[src/rtl/dmem_lsu_ctrl_pkg.sv]
// Shared types and constants for the dmem load/store controller.
// Pure definitions, no timing.
// No flow control of its own; users apply these in the controller datapath.
package dmem_lsu_ctrl_pkg;

  // Access size codes as presented by the requesters
  localparam logic [1:0] SZ_BYTE = 2'b00;
  localparam logic [1:0] SZ_HALF = 2'b01;
  localparam logic [1:0] SZ_WORD = 2'b10;
  localparam logic [1:0] SZ_ILL  = 2'b11;

  // Lane masks used by aligned and byte beats
  localparam logic [3:0] LANE_NONE = 4'h0;
  localparam logic [3:0] LANE_B0   = 4'h1;
  localparam logic [3:0] LANE_H0   = 4'h3;
  localparam logic [3:0] LANE_H1   = 4'hC;
  localparam logic [3:0] LANE_W    = 4'hF;

  typedef enum logic [0:0] {
    ST_IDLE = 1'b0,
    ST_ACC  = 1'b1
  } lsu_state_e;

  // One requester's transaction, latched on grant
  typedef struct packed {
    logic        we;
    logic [1:0]  size;
    logic        uns;
    logic [31:0] addr;
    logic [31:0] wdata;
  } lsu_req_t;

  // Number of bytes touched minus one (illegal size is rejected elsewhere)
  function automatic logic [1:0] size_bytes_m1(input logic [1:0] size);
    case (size)
      SZ_BYTE: size_bytes_m1 = 2'd0;
      SZ_HALF: size_bytes_m1 = 2'd1;
      default: size_bytes_m1 = 2'd3;
    endcase
  endfunction

  // Lane mask of a single naturally aligned beat
  function automatic logic [3:0] aligned_mask(input logic [1:0] size, input logic [1:0] off);
    case (size)
      SZ_BYTE: aligned_mask = LANE_B0 << off;
      SZ_HALF: aligned_mask = off[1] ? LANE_H1 : LANE_H0;
      default: aligned_mask = LANE_W;
    endcase
  endfunction

  // Sign or zero extension of right-justified load data
  function automatic logic [31:0] extend_load(input logic [31:0] d, input logic [1:0] size,
                                              input logic uns);
    case (size)
      SZ_BYTE: extend_load = {{24{d[7] & ~uns}}, d[7:0]};
      SZ_HALF: extend_load = {{16{d[15] & ~uns}}, d[15:0]};
      default: extend_load = d;
    endcase
  endfunction

endpackage

[src/rtl/dmem_lsu_ctrl_rr_arb2.sv]
// Two-way round-robin arbiter; on contention the port not granted last wins.
// Combinational grant, pointer updates on the accepting edge.
// Grant is only advisory until accept_i; no state changes without accept_i.
module dmem_rr_arb2 (
  input  logic       clk_i,
  input  logic       rst_ni,
  input  logic [1:0] req_i,
  input  logic       accept_i,
  output logic [1:0] gnt_o
);

  logic prio_q, prio_d;  // 0: port 0 preferred on contention

  // Preferred port on contention, otherwise the lone requester
  always_comb begin
    gnt_o = 2'b00;
    if (req_i == 2'b11) gnt_o = prio_q ? 2'b10 : 2'b01;
    else                gnt_o = req_i;
  end

  // After granting port 0 prefer port 1, and vice versa
  always_comb begin
    prio_d = prio_q;
    if (accept_i && (|gnt_o)) prio_d = gnt_o[0];
  end

  // Pointer register
  always_ff @(posedge clk_i or negedge rst_ni) begin
    if (!rst_ni) prio_q <= 1'b0;
    else         prio_q <= prio_d;
  end

endmodule

[src/rtl/dmem_lsu_ctrl.sv]
// Load/store controller: arbitrates CPU/DMA ports and splits misaligned accesses into byte beats.
// Request seen in cycle N -> beats N+1..N+k -> rsp_valid in N+k+1 (errors: rsp in N+1, no beats).
// Requesters hold req until rsp_valid; the responding port is masked from arbitration that cycle.
module dmem_lsu_ctrl
  import dmem_lsu_ctrl_pkg::*;
#(
  parameter int DEPTH_WORDS = 32
) (
  input  logic        clk,
  input  logic        rst_n,
  input  logic        p0_req,
  input  logic        p0_we,
  input  logic [1:0]  p0_size,
  input  logic        p0_unsigned,
  input  logic [31:0] p0_addr,
  input  logic [31:0] p0_wdata,
  output logic        p0_gnt,
  output logic        p0_rsp_valid,
  output logic [31:0] p0_rdata,
  output logic        p0_err,
  input  logic        p1_req,
  input  logic        p1_we,
  input  logic [1:0]  p1_size,
  input  logic        p1_unsigned,
  input  logic [31:0] p1_addr,
  input  logic [31:0] p1_wdata,
  output logic        p1_gnt,
  output logic        p1_rsp_valid,
  output logic [31:0] p1_rdata,
  output logic        p1_err,
  output logic [31:0] mem_addr,
  output logic [31:0] mem_wdata,
  output logic [3:0]  mem_we,
  output logic [3:0]  mem_re,
  output logic        mem_sign,
  output logic        mem_new,
  input  logic [31:0] mem_rdata
);

  // First byte address past the end of dmem
  localparam logic [32:0] BYTE_LIMIT = 33'(DEPTH_WORDS) << 2;

  lsu_state_e  state_q, state_d;

  // Latched transaction and beat sequencing
  lsu_req_t    req_q;
  logic        port_q;
  logic        split_q;
  logic [1:0]  last_beat_q;
  logic [1:0]  beat_q;
  logic [31:0] asm_q, asm_d;

  // Registered response / handshake outputs
  logic        gnt0_q, gnt1_q;
  logic        rsp_valid_q, rsp_port_q, rsp_err_q;
  logic [31:0] rsp_rdata_q;
  logic        mem_new_q;

  // Arbitration and classification of the candidate request
  logic [1:0]  arb_req, arb_gnt;
  logic        accept;
  logic        sel_port;
  lsu_req_t    sel_req;
  logic        sel_split;
  logic [1:0]  sel_last_beat;
  logic [32:0] sel_end;
  logic        sel_err;

  // Current beat
  logic        is_idle, is_acc, last_beat;
  logic [31:0] beat_addr;
  logic [3:0]  beat_mask;
  logic [31:0] beat_dat;

  assign is_idle   = (state_q == ST_IDLE);
  assign is_acc    = (state_q == ST_ACC);
  assign last_beat = (beat_q == last_beat_q);

  // A port is being answered this cycle; it would otherwise be re-granted on its stale req
  assign arb_req[0] = p0_req & ~(rsp_valid_q & ~rsp_port_q);
  assign arb_req[1] = p1_req & ~(rsp_valid_q &  rsp_port_q);
  assign accept     = is_idle & (|arb_req);

  dmem_rr_arb2 u_arb (
    .clk_i    (clk),
    .rst_ni   (rst_n),
    .req_i    (arb_req),
    .accept_i (accept),
    .gnt_o    (arb_gnt)
  );

  // Select the granted port and work out beat count and range errors before any beat
  always_comb begin
    sel_port = arb_gnt[1];
    if (sel_port) begin
      sel_req = '{we: p1_we, size: p1_size, uns: p1_unsigned, addr: p1_addr, wdata: p1_wdata};
    end else begin
      sel_req = '{we: p0_we, size: p0_size, uns: p0_unsigned, addr: p0_addr, wdata: p0_wdata};
    end
    sel_split     = 1'b0;
    sel_last_beat = 2'd0;
    if (sel_req.size == SZ_HALF && sel_req.addr[0]) begin
      sel_split     = 1'b1;
      sel_last_beat = 2'd1;
    end else if (sel_req.size == SZ_WORD && sel_req.addr[1:0] != 2'b00) begin
      sel_split     = 1'b1;
      sel_last_beat = 2'd3;
    end
    // Last byte touched; covers the word+1 of a crossing access
    sel_end = {1'b0, sel_req.addr} + {31'd0, size_bytes_m1(sel_req.size)};
    sel_err = (sel_req.size == SZ_ILL) || (sel_end >= BYTE_LIMIT);
  end

  // FSM state register
  always_ff @(posedge clk or negedge rst_n) begin
    if (!rst_n) state_q <= ST_IDLE;
    else        state_q <= state_d;
  end

  // FSM next state: illegal requests never leave IDLE
  always_comb begin
    state_d = state_q;
    case (state_q)
      ST_IDLE: if (accept && !sel_err) state_d = ST_ACC;
      ST_ACC:  if (last_beat)          state_d = ST_IDLE;
      default:                         state_d = ST_IDLE;
    endcase
  end

  // FSM outputs: drive the dmem beat only while in ACC
  always_comb begin
    beat_addr = req_q.addr + {30'd0, beat_q};
    if (split_q) begin
      beat_mask = LANE_B0 << beat_addr[1:0];
      beat_dat  = {24'd0, req_q.wdata[{beat_q, 3'b000} +: 8]};
    end else begin
      beat_mask = aligned_mask(req_q.size, req_q.addr[1:0]);
      beat_dat  = req_q.wdata;
    end
    mem_addr  = '0;
    mem_wdata = '0;
    mem_we    = LANE_NONE;
    mem_re    = LANE_NONE;
    if (is_acc) begin
      mem_addr = {2'b00, beat_addr[31:2]};
      if (req_q.we) begin
        mem_we    = beat_mask;
        mem_wdata = beat_dat;
      end else begin
        mem_re = beat_mask;
      end
    end
  end

  // Load assembly: byte beats fill ascending bytes, a single beat takes the whole word
  always_comb begin
    asm_d = asm_q;
    if (is_acc && !req_q.we) begin
      if (split_q) asm_d[{beat_q, 3'b000} +: 8] = mem_rdata[7:0];
      else         asm_d = mem_rdata;
    end
  end

  // Latch the accepted request and step through its beats
  always_ff @(posedge clk or negedge rst_n) begin
    if (!rst_n) begin
      req_q       <= '0;
      port_q      <= 1'b0;
      split_q     <= 1'b0;
      last_beat_q <= 2'd0;
      beat_q      <= 2'd0;
      asm_q       <= '0;
    end else if (accept) begin
      req_q       <= sel_req;
      port_q      <= sel_port;
      split_q     <= sel_split;
      last_beat_q <= sel_last_beat;
      beat_q      <= 2'd0;
      asm_q       <= '0;
    end else if (is_acc) begin
      beat_q      <= beat_q + 2'd1;
      asm_q       <= asm_d;
    end
  end

  // Grant pulse, response pulse with extended data, and the dmem retrigger toggle
  always_ff @(posedge clk or negedge rst_n) begin
    if (!rst_n) begin
      gnt0_q      <= 1'b0;
      gnt1_q      <= 1'b0;
      rsp_valid_q <= 1'b0;
      rsp_port_q  <= 1'b0;
      rsp_err_q   <= 1'b0;
      rsp_rdata_q <= '0;
      mem_new_q   <= 1'b0;
    end else begin
      gnt0_q      <= accept & arb_gnt[0];
      gnt1_q      <= accept & arb_gnt[1];
      rsp_valid_q <= (accept && sel_err) || (is_acc && last_beat);
      rsp_port_q  <= accept ? sel_port : port_q;
      rsp_err_q   <= accept && sel_err;
      rsp_rdata_q <= (is_acc && last_beat && !req_q.we) ?
                     extend_load(asm_d, req_q.size, req_q.uns) : '0;
      mem_new_q   <= mem_new_q ^ (state_d == ST_ACC);
    end
  end

  assign p0_gnt       = gnt0_q;
  assign p1_gnt       = gnt1_q;
  assign p0_rsp_valid = rsp_valid_q & ~rsp_port_q;
  assign p1_rsp_valid = rsp_valid_q &  rsp_port_q;
  assign p0_rdata     = p0_rsp_valid ? rsp_rdata_q : '0;
  assign p1_rdata     = p1_rsp_valid ? rsp_rdata_q : '0;
  assign p0_err       = p0_rsp_valid & rsp_err_q;
  assign p1_err       = p1_rsp_valid & rsp_err_q;
  assign mem_sign     = 1'b1;
  assign mem_new      = mem_new_q;

endmodule
[config.mk]
export PLATFORM = ihp-sg13g2
export DESIGN_NAME = dmem_lsu_ctrl
export DESIGN_NICKNAME = d
export VERILOG_FILES = /design/src/rtl/dmem_lsu_ctrl_pkg.sv /design/src/rtl/dmem_lsu_ctrl_rr_arb2.sv /design/src/rtl/dmem_lsu_ctrl.sv
export SDC_FILE = /design/constraint.sdc
export NUM_CORES = 1
export LEC_CHECK = 0
export ABC_AREA = 1
export ABC_CLOCK_PERIOD_IN_PS = 4800
export BUFFER_PORTS_ARGS = -buffer_cell sg13g2_buf_2
export CAP_MARGIN = 10
export CORE_MARGIN = 20
export CORE_UTILIZATION = 53
export CTS_BUF_LIST = sg13g2_buf_8
export DETAILED_ROUTE_END_ITERATION = 16
export PLACE_DENSITY = 0.82
export SETUP_SLACK_MARGIN = 0.3
export SLEW_MARGIN = 20
export SYNTH_ARGS = -nofsm -noshare
export SYNTH_HDL_FRONTEND = slang
export SYNTH_SLANG_ARGS = --single-unit
[constraint.sdc]
create_clock -name clk -period 4.8 [get_ports clk]
set_input_delay 0.24 -clock clk [delete_from_list [all_inputs] [get_ports clk]]
set_output_delay 0.24 -clock clk [all_outputs]
set_load 0.02 [all_outputs]
==> results of run 1 <==
-- path summary, 6_finish.rpt --
kind / to / slack, ps / depth (start not counted)
worst max-delay path: mem_addr[17] / 1810 / 19
worst min-delay path: req_q[4]$_DFFE_PN0P_ / 120 / 3
worst max register to register: mem_new$_DFF_PN0_ / 1950 / 24
worst min register to register: req_q[0]$_DFFE_PN0P_ / 300 / 2
max in group asynchronous: rsp_rdata_q[7]$_DFF_PN0_ / 3410 / 6
min in group asynchronous: req_q[40]$_DFFE_PN0P_ / 190 / 1
-- power breakdown --
part           switching (µW)  internal, µW
combinational             719           372
clock                     385           756
sequential                157          2030
-- state kept, by name, indices dropped and copies added, names as in the netlist --
register,flops
req_q,68
asm_q,32
rsp_rdata_q,32
beat_q,2
last_beat_q,2
is_acc,1
mem_new,1
p0_gnt,1
p1_gnt,1
rsp_err_q,1
rsp_port_q,1
rsp_valid_q,1
u_arb.prio_q,1
-- worst reg2reg max path, stage by stage (launching register included) --
cell,delay (ps)
dfrbpq_1,190
nand2_1,160
inv_2,70
nor2b_1,270
buf_1,210
buf_1,170
buf_1,180
buf_1,180
nand3_1,120
nand2_1,100
nand2_1,60
nor2_1,70
nand2_1,70
nor2_1,70
nand2_1,50
nand2_1,40
nand2_1,50
nor2b_1,60
nand3_1,90
nor2b_1,70
nand4_1,150
nand2_1,120
nand2_1,90
nand2_1,50
nand2_1,40
-- synthesized netlist by cell type (7+ instances only) --
master	count	area (µm²)
nand2b_1	35	318
a22oi_1	73	792
buf_4	11	160
nor2_1	244	1770
buf_1	66	479
inv_1	173	942
dfrbpq_1	144	7050
a21o_1	12	152
nor2b_1	12	109
nand4_1	11	120
a21oi_1	112	1020
nand2_2	7	76.2
nand3_1	51	463
nor3_1	29	263
nand2_1	187	1360
nand3b_1	10	127
o21ai_1	57	517
and2_1	9	81.6
-- cells by family after synthesis --
group           after synthesis  share of synthesized area, %
compound gates              254                          15.2
xor+xnor                      7                         0.624
buf+inv                     260                          10.5
flops                       144                          43.3
mux                           2                         0.223
other cells                   2                        0.0892
simple gates                610                          30.0
-- stage by stage --
step                      util [%]  hold slack, ps  total power, µW
after floorplan                  -             272             2920
after global placement        64.7             292             3230
after detailed placement      64.7             294             3270
after CTS                     68.9            95.7             4420
after global routing          68.9            93.0             4650
final                         68.9             118             4420
-- metal layers --
metal   vias to the layer above  global-route usage (%)  wire length [µm]
Metal3                      353                    18.9             18800
Metal4                        0                   0.548              2180
Metal5                        -                       0                 0
Metal2                     4417                    30.1             21800
Metal1                     5016                       -                 -
-- cell type report --
type / count / area share (%)
Clock inverter: 16 / 0.425
Timing Repair Buffer: 430 / 18.0
Inverter: 177 / 4.76
Clock buffer: 49 / 5.64
Multi-Input combinational cell: 873 / 36.6
Tie cell: 3 / 0.106
Sequential cell: 144 / 34.4
==> metrics, run 1 <==
run status finished with violations; failing checks max-fanout violations; Core ar. approximately 30,000 µm²; Peak VDD IR 3.35 mV; PD cells approximately 220 nW/µm²; CTS H-tree lvls 5; Rel. slew slack between 80 and 90%; RSZ-0062 raised after global routing false; Multi-input gate area 7500 µm²; FILL cells 1,518; max-fanout violation count 1; sequential fraction of the synthesis area 43.3%; largest net degree at the start of global routing 17; Leakage Power 0.696 µW; Post-synth top flop dfrbpq_1; Avg WL per Cell 25.3 µm; Max Clk Rate 334 MHz; n_diodes 0; crit-path cells nor2_1 -> o21ai_1 -> nand2_2 -> inv_4 -> nand3_1 -> nor4_2 -> nand3_1 -> nor2b_2 -> nand2_2 -> nor2_2 -> inv_2 -> nor3_2 -> nand2_2 -> nor2b_2 -> nand2_2 -> nor2b_2 -> nor2_1 -> nor3_1 -> buf_2; Tap Cells 0; number of setup buffers added after CTS 0; CTS root buf buf_8; commonest non-fill, non-tap cell in the layout buf_2; Vias/cell 5.78; most frequent cells in the layout 312 x buf_2, 244 x nor2_1, 189 x inv_1; Antenna Violating Nets Remaining 0; total track usage approximately an eighth; pre-CTS setup slack 2000 ps; worst hold path class in2reg; CP max stage delay 250 ps; Worst EP required 4560 ps; synth unique cells 34; Synth Area per Inst 12.7 µm²; Worst-path clk slew 20 ps; worst path bufs/invs 3; die area 46,300 µm²; global-route wire length before repair 64,500 µm; Synth warnings 1; Total Routed Length 42,800 µm; Hold-fix buffers, CTS 0; Slew Limit Fails 0; initial core utilization 54.8%; Max-Cap Viols 0; FF/Latch Area 7050 µm²; dpl hpwl 35,600 µm; initial antenna violation count 0; post_cts resized 0; grt ovf 0; Final Hold Violating Endpoints 0; fin crit period ~3000 ps; TritonCTS clock tree done; Top delay family on crit path simple AND/OR/NAND/NOR gates; Worst Path Arrival 2750 ps; RR Startpoint rsp_port_q$_DFFE_PN0P_; Die Y 215 µm; cell mode on critical path nand2_2; Seq cells post-synth 144; CP max FO 7; Tightest Pin Transition 383 ps; post-route cell area around 20,000 µm²; fin cells 1,692; cts bufs inserted 49; Worst setup SP type flop; CTS Buffer Depth 3; vias between 9,000 and 10,000; Num Clock Sinks 144; Cell Rows 45; fraction of layout instances using a drive strength above 1 22.7%; crit path launch req_q[33]$_DFFE_PN0P_; Placer Congestion 0.620; Max Clock Skew 8.50 ps; Hold Startpoint p0_wdata[4]; synthesized area 16,300 µm²; num ports 316; Crit Path Class reg2out; placed instance count 1,627; Final WS setup ~1800 ps; period utilization 62.3%; router iterations before antenna repair 5; Placement Cell Area 19,200 µm²; nets@finish 1,850; critical path's slowest cell dfrbpq_1; setup TNS 0 ps; area delta synth->final 25.9%; drt drc 0; Die W 215 µm; PortBufs 312; Synth Instances 1,279; worst skew pair latency 300 ps; Critical Path End Type output pin; final setup violation count 0; DRT iter0 DRCs 626; number of global-route vias before repair between 9,000 and 10,000
No activity file was read; power rests on OpenSTA's default activity.
==> run 2, diff against run 1 <==
--- a/config.mk
+++ b/config.mk
@@ -5,15 +5,15 @@
 export SDC_FILE = /design/constraint.sdc
 export NUM_CORES = 1
 export LEC_CHECK = 0
-export ABC_AREA = 1
-export ABC_CLOCK_PERIOD_IN_PS = 4800
+export ABC_AREA = 0
+export ABC_CLOCK_PERIOD_IN_PS = 2500
 export BUFFER_PORTS_ARGS = -buffer_cell sg13g2_buf_2
 export CAP_MARGIN = 10
 export CORE_MARGIN = 20
-export CORE_UTILIZATION = 53
+export CORE_UTILIZATION = 49
 export CTS_BUF_LIST = sg13g2_buf_8
 export DETAILED_ROUTE_END_ITERATION = 16
-export PLACE_DENSITY = 0.82
+export PLACE_DENSITY = 0.79
 export SETUP_SLACK_MARGIN = 0.3
 export SLEW_MARGIN = 20
 export SYNTH_ARGS = -nofsm -noshare
==> constraint.sdc (replaced) <==
create_clock -name clk -period 2.5 [get_ports clk]
set_input_delay 0.125 -clock clk [delete_from_list [all_inputs] [get_ports clk]]
set_output_delay 0.125 -clock clk [all_outputs]
set_load 0.02 [all_outputs]
==> metrics, run 2 <==
number of global-route vias before repair 9,398; Peak VDD IR 9.84 mV; most common library cells after synthesis 144 x dfrbpq_1, 141 x mux2_1, 114 x nand2_1; Psw 2740 µW; nets@finish 1,671; Max-Cap Viols 0; Seq cells post-synth 144; cts bufs inserted 49; Synth warnings 1; CTS root buf buf_8; max-fanout violation count 1; Tightest Pin Transition 429 ps; reg2reg path depth 7; run status finished with violations; period utilization 81.4%; area delta synth->final 24.7%; Antenna Violating Nets Remaining 0; post-synth top area share 41.3%; largest net degree at the start of global routing 17; CTS H-tree lvls 5; max reg flops 68; synth unique cells 36; RSZ-0062 raised after global routing false; reg-to-reg setup timing slack 620 ps; WL Metal2 about 21,000 µm; final setup violation count 0; grt ovf 0; Sw Share 28.3%; n_diodes 0; drt drc 0; FILL cells 1,757; Synth area leaders dfrbpq_1 41%, mux2_1 15%, and2_1 5.5%, nand2_1 4.8%, o21ai_1 4.6%; part of the power in registers between 40% and 50%; initial core utilization between 50 and 60%; Final WS setup 465 ps; vias 9,223; Vias/cell approximately 6; Critical Path End Type output pin; fraction of layout instances using a drive strength above 1 24.9%; top flop regs req_q: 68 flops, asm_q: 32 flops, rsp_rdata_q: 32 flops; Core ar. around 34,000 µm²; Num Clock Sinks 144; Max Clock Skew approximately 5.2 ps; Logic pwr share 30.9%; RR Startpoint beat_q[1]$_DFFE_PN0P_; Worst EP required between 2000 and 2500 ps; Leakage Power 0.914 µW; Avg WL per Cell 28.5 µm; die area 51,400 µm²; Die Y 227 µm; Worst setup SP type flop; Hold Path Sink p0_gnt$_DFF_PN0_; total track usage 10.9%; Synth Area per Inst 15.5 µm²; worst skew pair latency around 300 ps; Clock power frac 22.8%; Die W 227 µm; synthesized area 17,100 µm²; Worst Hold Depth 3; top-count cell post-synth dfrbpq_1; DR WL Metal3 just over 20,000 µm; PD cells 453 nW/µm²; CP max FO 8; Hold Startpoint p0_req; Worst Path Arrival 1910 ps; Final Hold Violating Endpoints 0; setup TNS 0 ps; Total Routed Length 43,200 µm; Synth Instances 1,101; PortBufs 312; DRT iter0 DRCs about 500; Rel. slew slack 82.9%; Post-synth top flop dfrbpq_1; Slew Limit Fails 0; most frequent cells in the layout 315 x buf_2, 142 x dfrbpq_1, 141 x mux2_1; Placer Congestion roughly 0.64; worst hold path class in2reg; Max Clk Rate approximately 500 MHz; Crit Path Class reg2out; num ports 316; global-route wire length before repair 64,600 µm; CTS Buffer Depth 3; sequential fraction of the synthesis area 41.3%; failing checks max-fanout violations; router iterations before antenna repair 6; fin crit period 2040 ps; TritonCTS clock tree done; top cell type by total area after synthesis dfrbpq_1; largest register by flop count req_q; initial antenna violation count 0; pre-CTS setup slack 466 ps; Tap Cells 0; Worst-path clk slew around 20 ps; dpl hpwl 35,000 µm; WL Metal4 1830 µm; commonest non-fill, non-tap cell in the layout buf_2; reg2reg end rsp_rdata_q[9]$_DFF_PN0_; Cell Rows 48; Internal a little under 7000 µW
## run 2: cell types whose count changed in the layout (fill, tap and decap cells not counted), moves of 31 or more
cell and change:
nor2_1 -182, a21oi_1 -64, nor2b_1 +31, and2_1 +95
inv_1 -135, a22oi_1 -39, nand2_1 -73, mux2_1 +139
## run 2: logic make-up after synthesis
| kind of cell | count (synthesis) | synth area share [%] |
|---|---|---|
| AOI/OAI and AO/OA | 195 | 11.5 |
| xor gates and xnor gates | 32 | 2.72 |
| buffers and inverters | 131 | 5.96 |
| DFF | 144 | 41.3 |
| muxes | 142 | 15.2 |
| other | 2 | 0.0849 |
| and+or+nand+nor | 455 | 23.3 |
## run 2: worst max-delay path by stage
stage	from	end	slack, ps	cells after the start
2_1_floorplan	req_q[32]$_DFFE_PN0P_	mem_addr[14]	860	12
3_3_place_gp	rsp_valid_q$_DFF_PN0_	rsp_valid_q$_DFF_PN0_	560	10
3_5_place_dp	rsp_valid_q$_DFF_PN0_	is_acc$_DFF_PN0_	470	10
4_1_cts	req_q[33]$_DFFE_PN0P_	mem_addr[29]	320	11
5_1_grt	req_q[33]$_DFFE_PN0P_	mem_addr[27]	300	12
6_report	req_q[33]$_DFFE_PN0P_	mem_addr[27]	460	12
## run 2: cell type report
class                   instances  area [µm²]  share of cell area [%]
clock buffers                  49        1160                    5.42
clock inverters                16        87.1                   0.409
inverters                      38         207                   0.970
multi-input cells             824        9010                    42.3
flip-flops and latches        144        7060                    33.1
tie cells                       3        21.8                   0.102
repair buffers                439        3780                    17.7
## run 2: repair_timing
item | 4_1_cts | 5_1_grt
setup buffers | 3 | 6
hold buffers | 0 | 0
pin swaps | 2 | 5
endpoints found under the setup margin | 6 | 12
gates resized for setup | 1 | 5
## run 2: per-layer routing
layer	vias up	part of all wire [%]	GRT usage, %
Metal2	4235	48	25.8
Metal4	12	4.2	0.171
Metal1	4689	-	-
Metal3	287	48	18.4
Metal5	-	0.083	0
## run 2: per-stage QoR
step                      hold slack, ps  cell area (µm²)  instances  util, %  total power (µW)
after floorplan                      222            17100       1102        -              6550
after global placement               281            20000       1439     59.1              7350
after detailed placement             288            20000       1439     59.1              7420
after CTS                           2.21            21300       1507     62.9              9630
after global routing                9.60            21300       1513     63.1             10100
final                               31.6            21300       1513     63.1              9660
## run 2: worst max-delay path, cell delays in order (launching register included)
cell and delay [ps]:
dfrbpq_1 210, buf_8 100, nor2_1 40, o21ai_1 150, and4_2 270, nand3_1 100, buf_4 110, nor2_2 100
nand3_1 140, buf_1 110, xor2_1 110, nor2_2 60, buf_2 110
## run 2: power groups by stage
stage / Combinational, µW / Clock (µW) / Sequential, µW
2_1_floorplan: 2280 / 0 / 4270
3_3_place_gp: 2890 / 0 / 4470
3_5_place_dp: 2930 / 0 / 4490
4_1_cts: 2950 / 2220 / 4470
5_1_grt: 3250 / 2330 / 4540
6_report: 2980 / 2200 / 4470
